### src/rtl/noc_output_arbiter.sv
// Round-robin wormhole arbiter for one router output port; grant is registered, one cycle after request.
// The lock is held through avail=0 stalls and owner request bubbles, and is released only when the tail flit transfers.
module noc_output_arbiter #(
  parameter int NUM_REQ = 8,
  parameter int ID_W    = 3
) (
  input  logic               clk,
  input  logic               rst_n,
  input  logic               enable,
  input  logic [NUM_REQ-1:0] req,
  input  logic [NUM_REQ-1:0] tail,
  input  logic               avail,
  output logic [NUM_REQ-1:0] grant,
  output logic [ID_W-1:0]    grant_id,
  output logic               grant_valid,
  output logic               xfer
);

  typedef enum logic {
    IDLE   = 1'b0,
    LOCKED = 1'b1
  } state_t;

  state_t             state_q;
  logic [NUM_REQ-1:0] grant_q;
  logic [ID_W-1:0]    grant_id_q;
  logic [ID_W-1:0]    ptr_q;
  logic [ID_W-1:0]    ptr_d;

  logic               win_vld;
  logic [NUM_REQ-1:0] win_oh;
  logic               owner_req;
  logic               owner_tail;

  function automatic logic [ID_W-1:0] onehot_to_bin(input logic [NUM_REQ-1:0] oh);
    logic [ID_W-1:0] bin;
    bin = '0;
    for (int i = 0; i < NUM_REQ; i++) begin
      if (oh[i]) bin = bin | ID_W'(i);
    end
    return bin;
  endfunction

  // The first pass covers indices at or above ptr; the second pass wraps around to the bottom.
  always_comb begin
    win_vld = 1'b0;
    win_oh  = '0;
    for (int i = 0; i < NUM_REQ; i++) begin
      if (!win_vld && req[i] && (ID_W'(i) >= ptr_q)) begin
        win_vld   = 1'b1;
        win_oh[i] = 1'b1;
      end
    end
    for (int i = 0; i < NUM_REQ; i++) begin
      if (!win_vld && req[i]) begin
        win_vld   = 1'b1;
        win_oh[i] = 1'b1;
      end
    end
  end

  assign owner_req  = |(req  & grant_q);
  assign owner_tail = |(tail & grant_q);
  assign ptr_d      = (grant_id_q == ID_W'(NUM_REQ - 1)) ? '0 : grant_id_q + ID_W'(1);

  always_ff @(posedge clk) begin
    if (!rst_n) begin
      state_q    <= IDLE;
      grant_q    <= '0;
      grant_id_q <= '0;
      ptr_q      <= '0;
    end else begin
      case (state_q)
        IDLE: begin
          if (enable && win_vld) begin
            grant_q    <= win_oh;
            grant_id_q <= onehot_to_bin(win_oh);
            state_q    <= LOCKED;
          end
        end
        LOCKED: begin
          if (xfer && owner_tail) begin
            grant_q    <= '0;
            grant_id_q <= '0;
            ptr_q      <= ptr_d;
            state_q    <= IDLE;
          end
        end
        default: begin
          state_q    <= IDLE;
          grant_q    <= '0;
          grant_id_q <= '0;
        end
      endcase
    end
  end

  assign grant       = grant_q;
  assign grant_id    = grant_id_q;
  assign grant_valid = (state_q == LOCKED);
  assign xfer        = grant_valid & avail & owner_req;

endmodule

### config.mk
export PLATFORM = asap7
export DESIGN_NAME = noc_output_arbiter
export DESIGN_NICKNAME = d
export VERILOG_FILES = /design/src/rtl/noc_output_arbiter.sv
export SDC_FILE = /design/constraint.sdc
export NUM_CORES = 1
export LEC_CHECK = 0
export ABC_AREA = 1
export ABC_CLOCK_PERIOD_IN_PS = 471
export BUFFER_PORTS_ARGS = -buffer_cell BUFx3_ASAP7_75t_R
export CAP_MARGIN = 20
export CELL_PAD_IN_SITES_DETAIL_PLACEMENT = 0
export CELL_PAD_IN_SITES_GLOBAL_PLACEMENT = 1
export CORE_MARGIN = 1
export CORE_UTILIZATION = 40
export CORNER = BC
export DETAILED_ROUTE_END_ITERATION = 10
export PLACE_DENSITY = 0.76
export SYNTH_ARGS = -nofsm -noshare
export SYNTH_HDL_FRONTEND = slang
export SYNTH_SLANG_ARGS = --single-unit
### constraint.sdc
# times in ps, capacitances in fF
create_clock -name clk -period 471 [get_ports clk]
set_input_delay 0 -clock clk [delete_from_list [all_inputs] [get_ports clk]]
set_output_delay 0 -clock clk [all_outputs]
set_load 5 [all_outputs]
Word-level counts from Yosys, hierarchy flattened. Index checks and enable logic that the tools add are counted.

Register bits: 15. Bits of input ports: 20.

Equal/unequal tests: 3. Mux-type cells: 51. Reduce and logical (&&, ||, !) cells: 43. Bitwise gates (word level): 5. Order comparisons: 7. $add $sub $neg: 1.

Operators with widths (number): $mux W1 (34); $mux W3 (10); $logic_and A1 B1 Y1 (24); $and A8 B8 Y8 (2); $mux W8 (2); $pmux W8 S2 (1); $reduce_or A8 Y1 (2); $logic_not A1 Y1 (15); $ge A3 B3 Y1 const A (3); $ge A1 B3 Y1 const A (2); $ge A2 B3 Y1 const A (2); $pmux W3 S2 (1); $mux W2 (2); $reduce_and A2 Y1 (2); $add A3 B1 Y3 const B (1); $eq A3 B3 Y1 const B (1); $and A1 B1 Y1 (2); $ne A2 B1 Y1 const B (1); $ne A2 B2 Y1 const B (1); $pmux W1 S2 (1); $not A1 Y1 (1).

Depth between registers and ports, before layout. Gate-level depths: netlist of the first run.

Word-level depth: 65. Depth in mapped cells: 14.

Worst setup path after synthesis of the first run. Ideal clock, no wire load.

Path type: register to register. From: register ptr_q[0]. To: register grant_id_q[2], in the netlist grant_id[2]. Stages on the path, launching flop included: 15. Path slack: 232.2 ps. Buffers on the path: 2. Arrival time: 224.9 ps. Clock period less this slack: 238.8 ps. Required time: 457.1 ps. Cell sequence: DFFHQNx1 -> BUFx6f -> AOI21x1 -> NOR2x2 -> NOR3x2 -> NAND3x2 -> NOR2x2 -> NAND3x2 -> NOR2x2 -> NAND3x2 -> NOR3x1 -> AOI21x1 -> BUFx6f -> OAI21x1 -> AOI21x1.

Longest elaborated chain between the ends: 57.

Ends and longest elaborated chain: from (decl) (line 27) `logic [ID_W-1:0] ptr_q;`; from (signal assigned) (line 85) `ptr_q <= ptr_d;`; $ge A1 B3 Y1 (line 49) `if (!win_vld && req[i] && (ID_W'(i) >= ptr_q)) begin`; $logic_and A1 B1 Y1 (line 49); $mux W1 (line 49); $logic_not A1 Y1 (line 49); $logic_and A1 B1 Y1 (2 in a row) (line 49); $mux W1 (line 49); $logic_not A1 Y1 (line 49); $logic_and A1 B1 Y1 (2 in a row) (line 49); [... 39 more ...]; $logic_and A1 B1 Y1 (line 55) `if (!win_vld && req[i]) begin`; $mux W1 (line 55); $logic_not A1 Y1 (line 55); $logic_and A1 B1 Y1 (line 55); $mux W1 (line 55); $mux W3 / $logic_and A1 B1 Y1 (equally long branches) (line 39, 75); $mux W3 / $ne A2 B2 Y1 (equally long branches); $pmux W3 S2 / $reduce_and A2 Y1 (equally long branches); to (signal assigned) (line 77) `grant_id_q <= onehot_to_bin(win_oh);`; to (decl) (line 26) `logic [ID_W-1:0] grant_id_q;`.

Parallel ways exist; a longest one is shown, timed or not. The select of a mux whose other input is x is not followed. A chain may end at the register's enable or synchronous reset.

Worst setup path in the final report of the first run.
From: register ptr_q[0]. To: register grant_q[5], in the netlist grant[5].

Longest elaborated chain between the ends: 57.

Ends and longest elaborated chain: $ge A1 B3 Y1 (line 49); $logic_and A1 B1 Y1 (line 49); $mux W1 (line 49); $logic_not A1 Y1 (line 49); $logic_and A1 B1 Y1 (2 in a row) (line 49); $mux W1 (line 49); $logic_not A1 Y1 (line 49); $logic_and A1 B1 Y1 (2 in a row) (line 49); [... 39 more ...]; $logic_and A1 B1 Y1 (line 55); $mux W1 (line 55); $logic_not A1 Y1 (line 55); $logic_and A1 B1 Y1 (line 55); $mux W1 (line 55); $logic_and A1 B1 Y1 (line 75) `if (enable && win_vld) begin`; $ne A2 B2 Y1 (no line); $reduce_and A2 Y1 (no line); to (signal assigned) (line 76) `grant_q <= win_oh;`; to (decl) (line 25) `logic [NUM_REQ-1:0] grant_q;`.

Parallel ways exist; a longest one is shown, timed or not. The select of a mux whose other input is x is not followed.

==> out/metrics.csv, run 1 <==
metric,value,unit
Area contributors post-synth,"DFFHQNx1 22%, NAND3x1 11%, AOI21x1 8.9%",
warning count from the yosys run,1,
"Reg clk slew, reported paths",25,ps
share of cells above drive strength 1,0.373,
combinational share of power,0.229,
CP endpoint kind,flip-flop,
core area,47.0,sq um
Sw Ratio,0.277,
critical path's slowest cell,DFFHQNx1,
clock root buffer,BUFx2,
Area Growth Syn to Fin,21.0,%
hold_buf cts,4,
total routed wirelength,388,microns
"Arr. time, crit path",311,ps
H-tree lvl count,1,
CP Class,flip-flop to flip-flop,
internal power,0.0985,mW
critical path peak fanout,12,
RSZ-0062 raised after global routing,false,
Hold WC Path Type,primary input to flip-flop,
final setup violating endpoints,0,
worst slew pin tran,116,ps
Via Count,1378,
initial DRC count,24,
status,"complete, no violations",
first-pass GRT wire length,623,microns
Synth Register Bits,15,
Seq pwr share,0.368,
final cycle utilization of the critical path,0.611,
cell area power density,5720,nW/um^2
most common cell in the netlist,INVx1,
Post-synth top cells,"26 x INVx1, 19 x NAND2x1, 15 x AOI21x1, 15 x DFFHQNx1, 14 x NAND3x1",
gr ovfl total,0,
Initial Util,0.419,
drt pass-1 iters,3,
ys async rst share,0,
routed wl M4,28,microns
Die ar.,81.3,sq um
worst path cell trace,AOI21x1 > NOR2x2 > NOR3x2 > NAND3x2 > NOR3x1 > NAND3x1 > NOR3x1 > NAND3x1 > OAI21x1 > OR2x2 > AOI21x1,
IO Pins,33,
worst skew pair latency,34,ps
CTS sink count,15,
nets@finish,206,
die height,9.02,microns
TritonCTS Buffers,3,
post-CTS setup buffers,0,
total power,0.136,mW
Syn Inst Count,153,
Max-Cap Viols,0,
Final Max Slew Viols,0,
DIE WIDTH,9.02,microns
WP data required,494,ps
largest net degree at the start of global routing,19,
clock skew,3.54,ps
most common flop cell mapped by yosys,DFFHQNx1,
Max Used Layer,M5,
cell taking the most area after synthesis,DFFHQNx1,
Sw Pwr,0.0378,mW
CP Launch Type,flip-flop,
WL per Instance,1.65,microns
Mean Syn Cell Area,0.129,sq um
Ant. Diodes,0,
minimum clock period,288,ps
PostCTS Resize Cnt,0,
Avg Vias per Cell,5.86,
M3 routed WL,205,microns
number of cell rows,25,
post-synthesis cell area,19.7,sq um
Worst VDD drop,1.81,mV
number of global-route vias before repair,1379,
GP Congestion,0.521,
highest clock rate,3480,MHz
clock buffer depth,2,
Final ANT Viol Nets,0,
DRC viols,0,
share of the synthesized area in the top cell type,0.222,
Crit path max-delay family,simple AND/OR/NAND/NOR gates,
syn_nets,173,
CP max stage delay,61,ps
Pleak,15.0,nW
post-DP HPWL,326,microns
Setup TNS Final,0,ps
PortBufs,32,
Slew headroom,0.639,
synth unique cells,28,
Clock power frac,0.403,
Critical path buffers and inverters,0,
CTS tree,done,
Tot GR Track Use,0.0623,
wire length on M2,138,microns
post-synthesis sequential area ratio,0.222,
Final Hold Fails,0,
## metrics by stage
stage               hold WS (ps)  setup slack, ps  std cells  cell area, sq um   util
CTS                       0.0567              185        234              23.8  0.505
global route                1.99              174        235              23.8  0.507
floorplan                  0.233              232        153              19.7      -
detailed placement          15.8              188        226              22.8  0.485
finish                     0.612              183        235              23.8  0.507
global placement            15.6              192        226              22.8  0.485
## state kept, by name, indices dropped and copies added, names as in the netlist
signal	count
grant	8
grant_id	3
ptr_q	3
grant_valid	1
## metal layers
metal,GRT usage,vias up
M1,-,568
M4,0.0250,19
M5,0.0153,0
M2,0.120,738
M6,0,0
M3,0.140,53
M7,0,-
## path summary, 6_finish.rpt
check | from | endpoint | slack (ps) | depth (start not counted)
hold / removal | req[2] | grant[2]$_SDFFE_PN0P_ | 0.6 | 5
setup / recovery | ptr_q[0]$_SDFFE_PN0P_ | grant[5]$_SDFFE_PN0P_ | 183 | 11
hold reg to reg | grant[7]$_SDFFE_PN0P_ | grant[7]$_SDFFE_PN0P_ | 56 | 3
setup reg to reg | ptr_q[0]$_SDFFE_PN0P_ | grant[5]$_SDFFE_PN0P_ | 183 | 11
## worst min-delay path: stages
cell and delay (ps):
BUFx3 14, AOI21x1 8, INVx1 7, NAND2x1 10, AOI21x1 8
## cell families (layout without fill, tap and decap cells)
logic type / Yosys count / in the layout / share of synthesized area
AND/OR/NAND/NOR: 60 / 60 / 0.398
flip-flops: 15 / 15 / 0.222
AO/OA/AOI/OAI: 41 / 41 / 0.248
buffers and inverters: 35 / 67 / 0.115
XOR/XNOR: 2 / 2 / 0.0163
## power by group through the flow
stage / logic [mW] / registers, mW / clock network, mW
after floorplan: 0.0223 / 0.0519 / 0
after global placement: 0.0303 / 0.0521 / 0
after detailed placement: 0.0304 / 0.0521 / 0
after CTS: 0.0312 / 0.0501 / 0.0556
after global routing: 0.0324 / 0.0502 / 0.0570
final: 0.0312 / 0.0501 / 0.0550
## layout by cell type, fill, tap and decap left out, types with 3 or more instances in the layout
cell type  count
BUFx3         32
INVx1         26
NAND2x1       19
AOI21x1       15
DFFHQNx1      15
NAND3x1       14
BUFx2          8
OAI21x1        7
AO22x1         6
AND2x2         6
NOR2x2         5
OA211x2        4
NOR3x1         4
OA21x2         3
NAND3x2        3
## area by class of cell
| cell class | count | area (sq um) |
|---|---|---|
| Inverter | 26 | 1.14 |
| Clock buffer | 4 | 0.656 |
| Timing Repair Buffer | 37 | 3.16 |
| Tap cell | 50 | 1.46 |
| Sequential cell | 15 | 4.37 |
| Multi-Input combinational cell | 103 | 13.0 |
| Fill cell | 267 | 23.2 |
Note: power is estimated with default switching activity, not from simulation.
==> inputs of run 2 (changes only) <==
- ABC_CLOCK_PERIOD_IN_PS: 471 -> 231
- CORE_UTILIZATION: 40 -> 39
- PLACE_DENSITY: 0.76 -> 0.77
- clock period: 471 -> 231 ps (I/O delays scaled with it)
==> run 2 against run 1 <==
The flow now finishes with violations (negative setup slack); routed wire length up 8.8%; critical path type unchanged; largest power group is now sequential cells; non-clock buffer count rose by 25; worst setup slack worse by 200 ps; critical endpoint is now grant_id[2]$_SDFFE_PN0P_.
==> out/metrics.csv, run 2 (synthesis gave the netlist of run 1 again) <==
metric,value,unit
Critical path buffers and inverters,1,
Final Max Slew Viols,0,
Initial Util,0.397,
CTS sink count,15,
DRC viols,0,
final cycle utilization of the critical path,1.05,
failing checks,negative setup slack,
internal power,0.155,mW
DIE WIDTH,9.11,microns
PortBufs,32,
number of cell rows,26,
WL per Instance,1.61,microns
Hold WC Path Type,primary input to flip-flop,
Clock power frac,0.242,
largest net degree at the start of global routing,16,
drt pass-1 iters,4,
GP Congestion,0.530,
core area,49.7,sq um
RSZ-0062 raised after global routing,true,
gr ovfl total,0,
post-DP HPWL,353,microns
CTS tree,done,
"leading cell type in the layout, fill and taps excluded",BUFx3,
minimum clock period,243,ps
final setup violating endpoints,12,
Area Growth Syn to Fin,32.6,%
clock buffer depth,2,
status,"complete, but fails checks",
number of global-route vias before repair,1578,
combinational share of power,0.314,
Max-Cap Viols,0,
TritonCTS Buffers,3,
CP Class,flip-flop to flip-flop,
critical path's slowest cell,DFFHQNx2,
flip-flop count of the largest register after layout,8,
"Arr. time, crit path",263,ps
IO Pins,33,
total routed wirelength,422,microns
H-tree lvl count,1,
Ant. Diodes,0,
share of cells above drive strength 1,0.471,
CP Launch Type,flip-flop,
Pleak,18.1,nW
critical path peak fanout,6,
"commonest cells after routing, fill and taps aside","56 x BUFx3, 26 x INVx1, 16 x NAND2x1, 15 x AOI21x1",
Die ar.,82.9,sq um
clock root buffer,BUFx2,
Final ANT Viol Nets,0,
"Reg clk slew, reported paths",20,ps
Seq pwr share,0.445,
worst slew pin tran,99.0,ps
nets@finish,231,
highest clock rate,4110,MHz
Crit path max-delay family,simple AND/OR/NAND/NOR gates,
Final WS setup,-12.4,ps
clock skew,2.08,ps
Slew headroom,0.691,
fin util,0.526,
total power,0.230,mW
Setup TNS Final,-113,ps
Sw Pwr,0.0744,mW
placed cells,246,
Worst VDD drop,2.21,mV
worst skew pair latency,32,ps
Final Non-Filler Cells,262,
worst path cell trace,AOI21x1 > NOR2x2 > NOR3x2 > NAND3x2 > NOR2x2 > NAND3x2 > NOR2x2 > NAND3x2 > NOR3x1 > AOI21x1 > BUFx6f > OAI21x1 > AOI21x1,
Fill cells,266,
CP max stage delay,53,ps
Final Hold Fails,0,
Sw Ratio,0.324,
Avg Vias per Cell,5.77,
CP endpoint kind,flip-flop,
cell area power density,8800,nW/um^2
Tot GR Track Use,0.0672,
initial DRC count,40,
Via Count,1511,
first-pass GRT wire length,687,microns
WP data required,251,ps
die height,9.11,microns
## run 2: worst reg2reg max path: cells and delay by family, from the launching register on
family          cells  stage delay [ps]
buf+inv             1               19
compound gates      4               48
flops               1               53
simple gates        8              112
## run 2: final cells by class
cell class,instances,area [sq um],area share
multi-input cells,103,13.2,0.507
repair buffers,62,5.55,0.213
flip-flops and latches,15,4.39,0.168
well taps,52,1.52,0.0580
inverters,26,1.14,0.0435
clock buffers,4,0.292,0.0112
## run 2: metrics by stage
step	worst slack [ps]	area, sq um	hold WS [ps]
after CTS	-11.4	25.8	0.178
after global routing	-21.0	26.1	0.499
after floorplan	-7.77	19.7	0.233
after detailed placement	-19.0	24.6	16.0
final	-12.4	26.1	1.36
after global placement	-13.7	24.6	15.5
## run 2: final timing paths
kind,endpoint,from,slack [ps],depth (start not counted)
worst max-delay path,grant_id[2]$_SDFFE_PN0P_,ptr_q[0]$_SDFFE_PN0P_,-12,13
worst min-delay path,grant[0]$_SDFFE_PN0P_,req[0],1,4
worst max register to register,grant_id[2]$_SDFFE_PN0P_,ptr_q[0]$_SDFFE_PN0P_,-12,13
worst min register to register,grant[0]$_SDFFE_PN0P_,grant[0]$_SDFFE_PN0P_,55,3
## run 2: what timing repair did
item / CTS / global route
setup buffers: 5 / 3
endpoints found under the setup margin: 12 / 12
hold endpoints to repair: 4 / 1
hold buffers: 2 / 1
gates cloned: 1 / 0
resized for setup: 5 / 1
pin swaps: 6 / 5
## run 2: routing by layer
metal  up-vias  global-route usage  routed length (microns)
M7           -                   0                        0
M6           0                   0                        0
M5           0              0.0231                       20
M4          23              0.0190                       26
M3          59               0.142                      217
M2         810               0.140                      158
M1         619                   -                        -
## run 2: power by group through the flow
stage	Clock [mW]	Sequential, mW	Combinational (mW)
after CTS	0.0569	0.102	0.0709
after global routing	0.0605	0.102	0.0748
after floorplan	0	0.106	0.0454
after detailed placement	0	0.106	0.0682
after global placement	0	0.106	0.0676
final	0.0555	0.102	0.0721
==> inputs of run 3 (changes only) <==
- ABC_CLOCK_PERIOD_IN_PS: 231 -> 305
- CELL_PAD_IN_SITES_GLOBAL_PLACEMENT: 1 -> 2
- CORE_UTILIZATION: 39 -> 38
- PLACE_DENSITY: 0.77 -> 0.86
- RECOVER_POWER: unset -> 50
- clock period: 231 -> 305 ps (I/O delays scaled with it)
==> run 3 against run 2 <==
The run now ends clean; worst setup slack better by 30 ps; largest cell class unchanged; critical path type unchanged; fmax down 15%; critical endpoint is now grant[0]$_SDFFE_PN0P_; highest routed layer unchanged; final cell count down 9.5%; routed wire length down 7.1%; via count down 9.9%; total power down 19%; count of clock-buffer cells in the layout unchanged; die area up 2.1%; final area down 9.8%; global-route usage down 0.71 points; first-iteration DRC count down 38%; clock skew up 0.93 ps.
==> out/metrics.csv, run 3 (synthesis gave the netlist of run 1 again) <==
metric,value,unit
drt pass-1 iters,4,
Initial Util,0.394,
CTS tree,done,
Area Growth Syn to Fin,19.6,%
combinational share of power,0.256,
CTS sink count,15,
Max-Cap Viols,0,
share of cells above drive strength 1,0.373,
cell area power density,7940,nW/um^2
Setup TNS Final,0,ps
"commonest cells after routing, fill and taps aside","26 x INVx1, 23 x BUFx3, 19 x NAND2x1, 17 x BUFx2",
minimum clock period,288,ps
worst skew pair latency,33,ps
clock root buffer,BUFx2,
first-pass GRT wire length,661,microns
DIE WIDTH,9.20,microns
Tot GR Track Use,0.0602,
total routed wirelength,392,microns
status,"complete, no violations",
GP Congestion,0.514,
CP Class,flip-flop to flip-flop,
RSZ-0062 raised after global routing,false,
Ant. Diodes,0,
WP data required,325,ps
"Arr. time, crit path",308,ps
DRC viols,0,
Seq pwr share,0.414,
number of cell rows,26,
Avg Vias per Cell,5.74,
largest net degree at the start of global routing,19,
"leading cell type in the layout, fill and taps excluded",INVx1,
die height,9.20,microns
Die ar.,84.6,sq um
final cycle utilization of the critical path,0.943,
Hold WC Path Type,primary input to flip-flop,
gr ovfl total,0,
CP Launch Type,flip-flop,
highest clock rate,3480,MHz
nets@finish,206,
worst slew pin tran,97.8,ps
TritonCTS Buffers,3,
Clock power frac,0.330,
post-DP HPWL,324,microns
internal power,0.131,mW
IO Pins,33,
core area,50.0,sq um
fin util,0.471,
CP endpoint kind,flip-flop,
H-tree lvl count,1,
Final Hold Fails,0,
critical path peak fanout,6,
final setup violating endpoints,0,
Via Count,1361,
initial DRC count,25,
clock skew,3.02,ps
flip-flop count of the largest register after layout,8,
Pleak,14.4,nW
"Reg clk slew, reported paths",23,ps
clock buffer depth,2,
PortBufs,32,
WL per Instance,1.65,microns
Final Max Slew Viols,0,
Sw Ratio,0.302,
Final ANT Viol Nets,0,
number of global-route vias before repair,1385,
Worst VDD drop,1.99,mV
Sw Pwr,0.0564,mW
Slew headroom,0.694,
==> run 3: path summary, 6_finish.rpt <==
check	slack [ps]	end	cells after the start	startpoint
min reg2reg	55	grant[1]$_SDFFE_PN0P_	3	grant[1]$_SDFFE_PN0P_
max	17	grant[0]$_SDFFE_PN0P_	13	ptr_q[1]$_SDFFE_PN0P_
max reg2reg	17	grant[0]$_SDFFE_PN0P_	13	ptr_q[1]$_SDFFE_PN0P_
min	0.8	grant[0]$_SDFFE_PN0P_	4	req[0]
==> run 3: per-stage QoR <==
step,hold WS (ps),cell area (sq um),setup WS [ps],power [mW],std cells
2_1_floorplan,0.233,19.7,66.2,0.115,153
3_3_place_gp,15.5,23.1,29.9,0.128,230
3_5_place_dp,15.9,23.1,27.4,0.128,230
4_1_cts,0.281,23.7,19.1,0.189,237
5_1_grt,0.857,23.6,5.09,0.191,237
6_report,0.823,23.6,17.4,0.187,237
==> run 3: worst max-delay path, cell delays in order (launching register included) <==
cell	delay, ps
DFFHQNx1	64
NOR2x2	16
NOR2x2	14
NOR3x2	18
NAND3x2	17
NOR2x2	13
NAND3x2	14
NOR2x2	15
NAND3x2	14
NOR3x1	12
AOI21x1	26
BUFx3	26
NAND2x1	10
AOI21x1	9
==> run 3: final cells by class <==
| type | instances | area [sq um] |
|---|---|---|
| fillers | 283 | 26.5 |
| multi-input cells | 103 | 13.0 |
| flip-flops and latches | 15 | 4.37 |
| repair buffers | 37 | 3.03 |
| well taps | 52 | 1.52 |
| inverters | 26 | 1.14 |
| clock buffers | 4 | 0.452 |
==> run 3: power by group through the flow <==
stage,clock (mW),sequential [mW],combinational [mW]
global placement,0,0.0804,0.0478
global route,0.0637,0.0775,0.0501
CTS,0.0624,0.0774,0.0489
detailed placement,0,0.0804,0.0479
finish,0.0618,0.0774,0.0480
floorplan,0,0.0802,0.0344
==> run 3: repair_timing <==
action	in CTS	in global routing
setup buffers	0	0
hold endpoints to repair	6	0
hold buffers	3	0
resized for setup	0	0
==> run 3: routing by layer <==
| layer | track usage | wire [microns] |
|---|---|---|
| M2 | 0.131 | 151 |
| M3 | 0.121 | 194 |
| M4 | 0.0209 | 25 |
| M5 | 0.0189 | 20 |
| M6 | 0 | 0 |
| M7 | 0 | 0 |
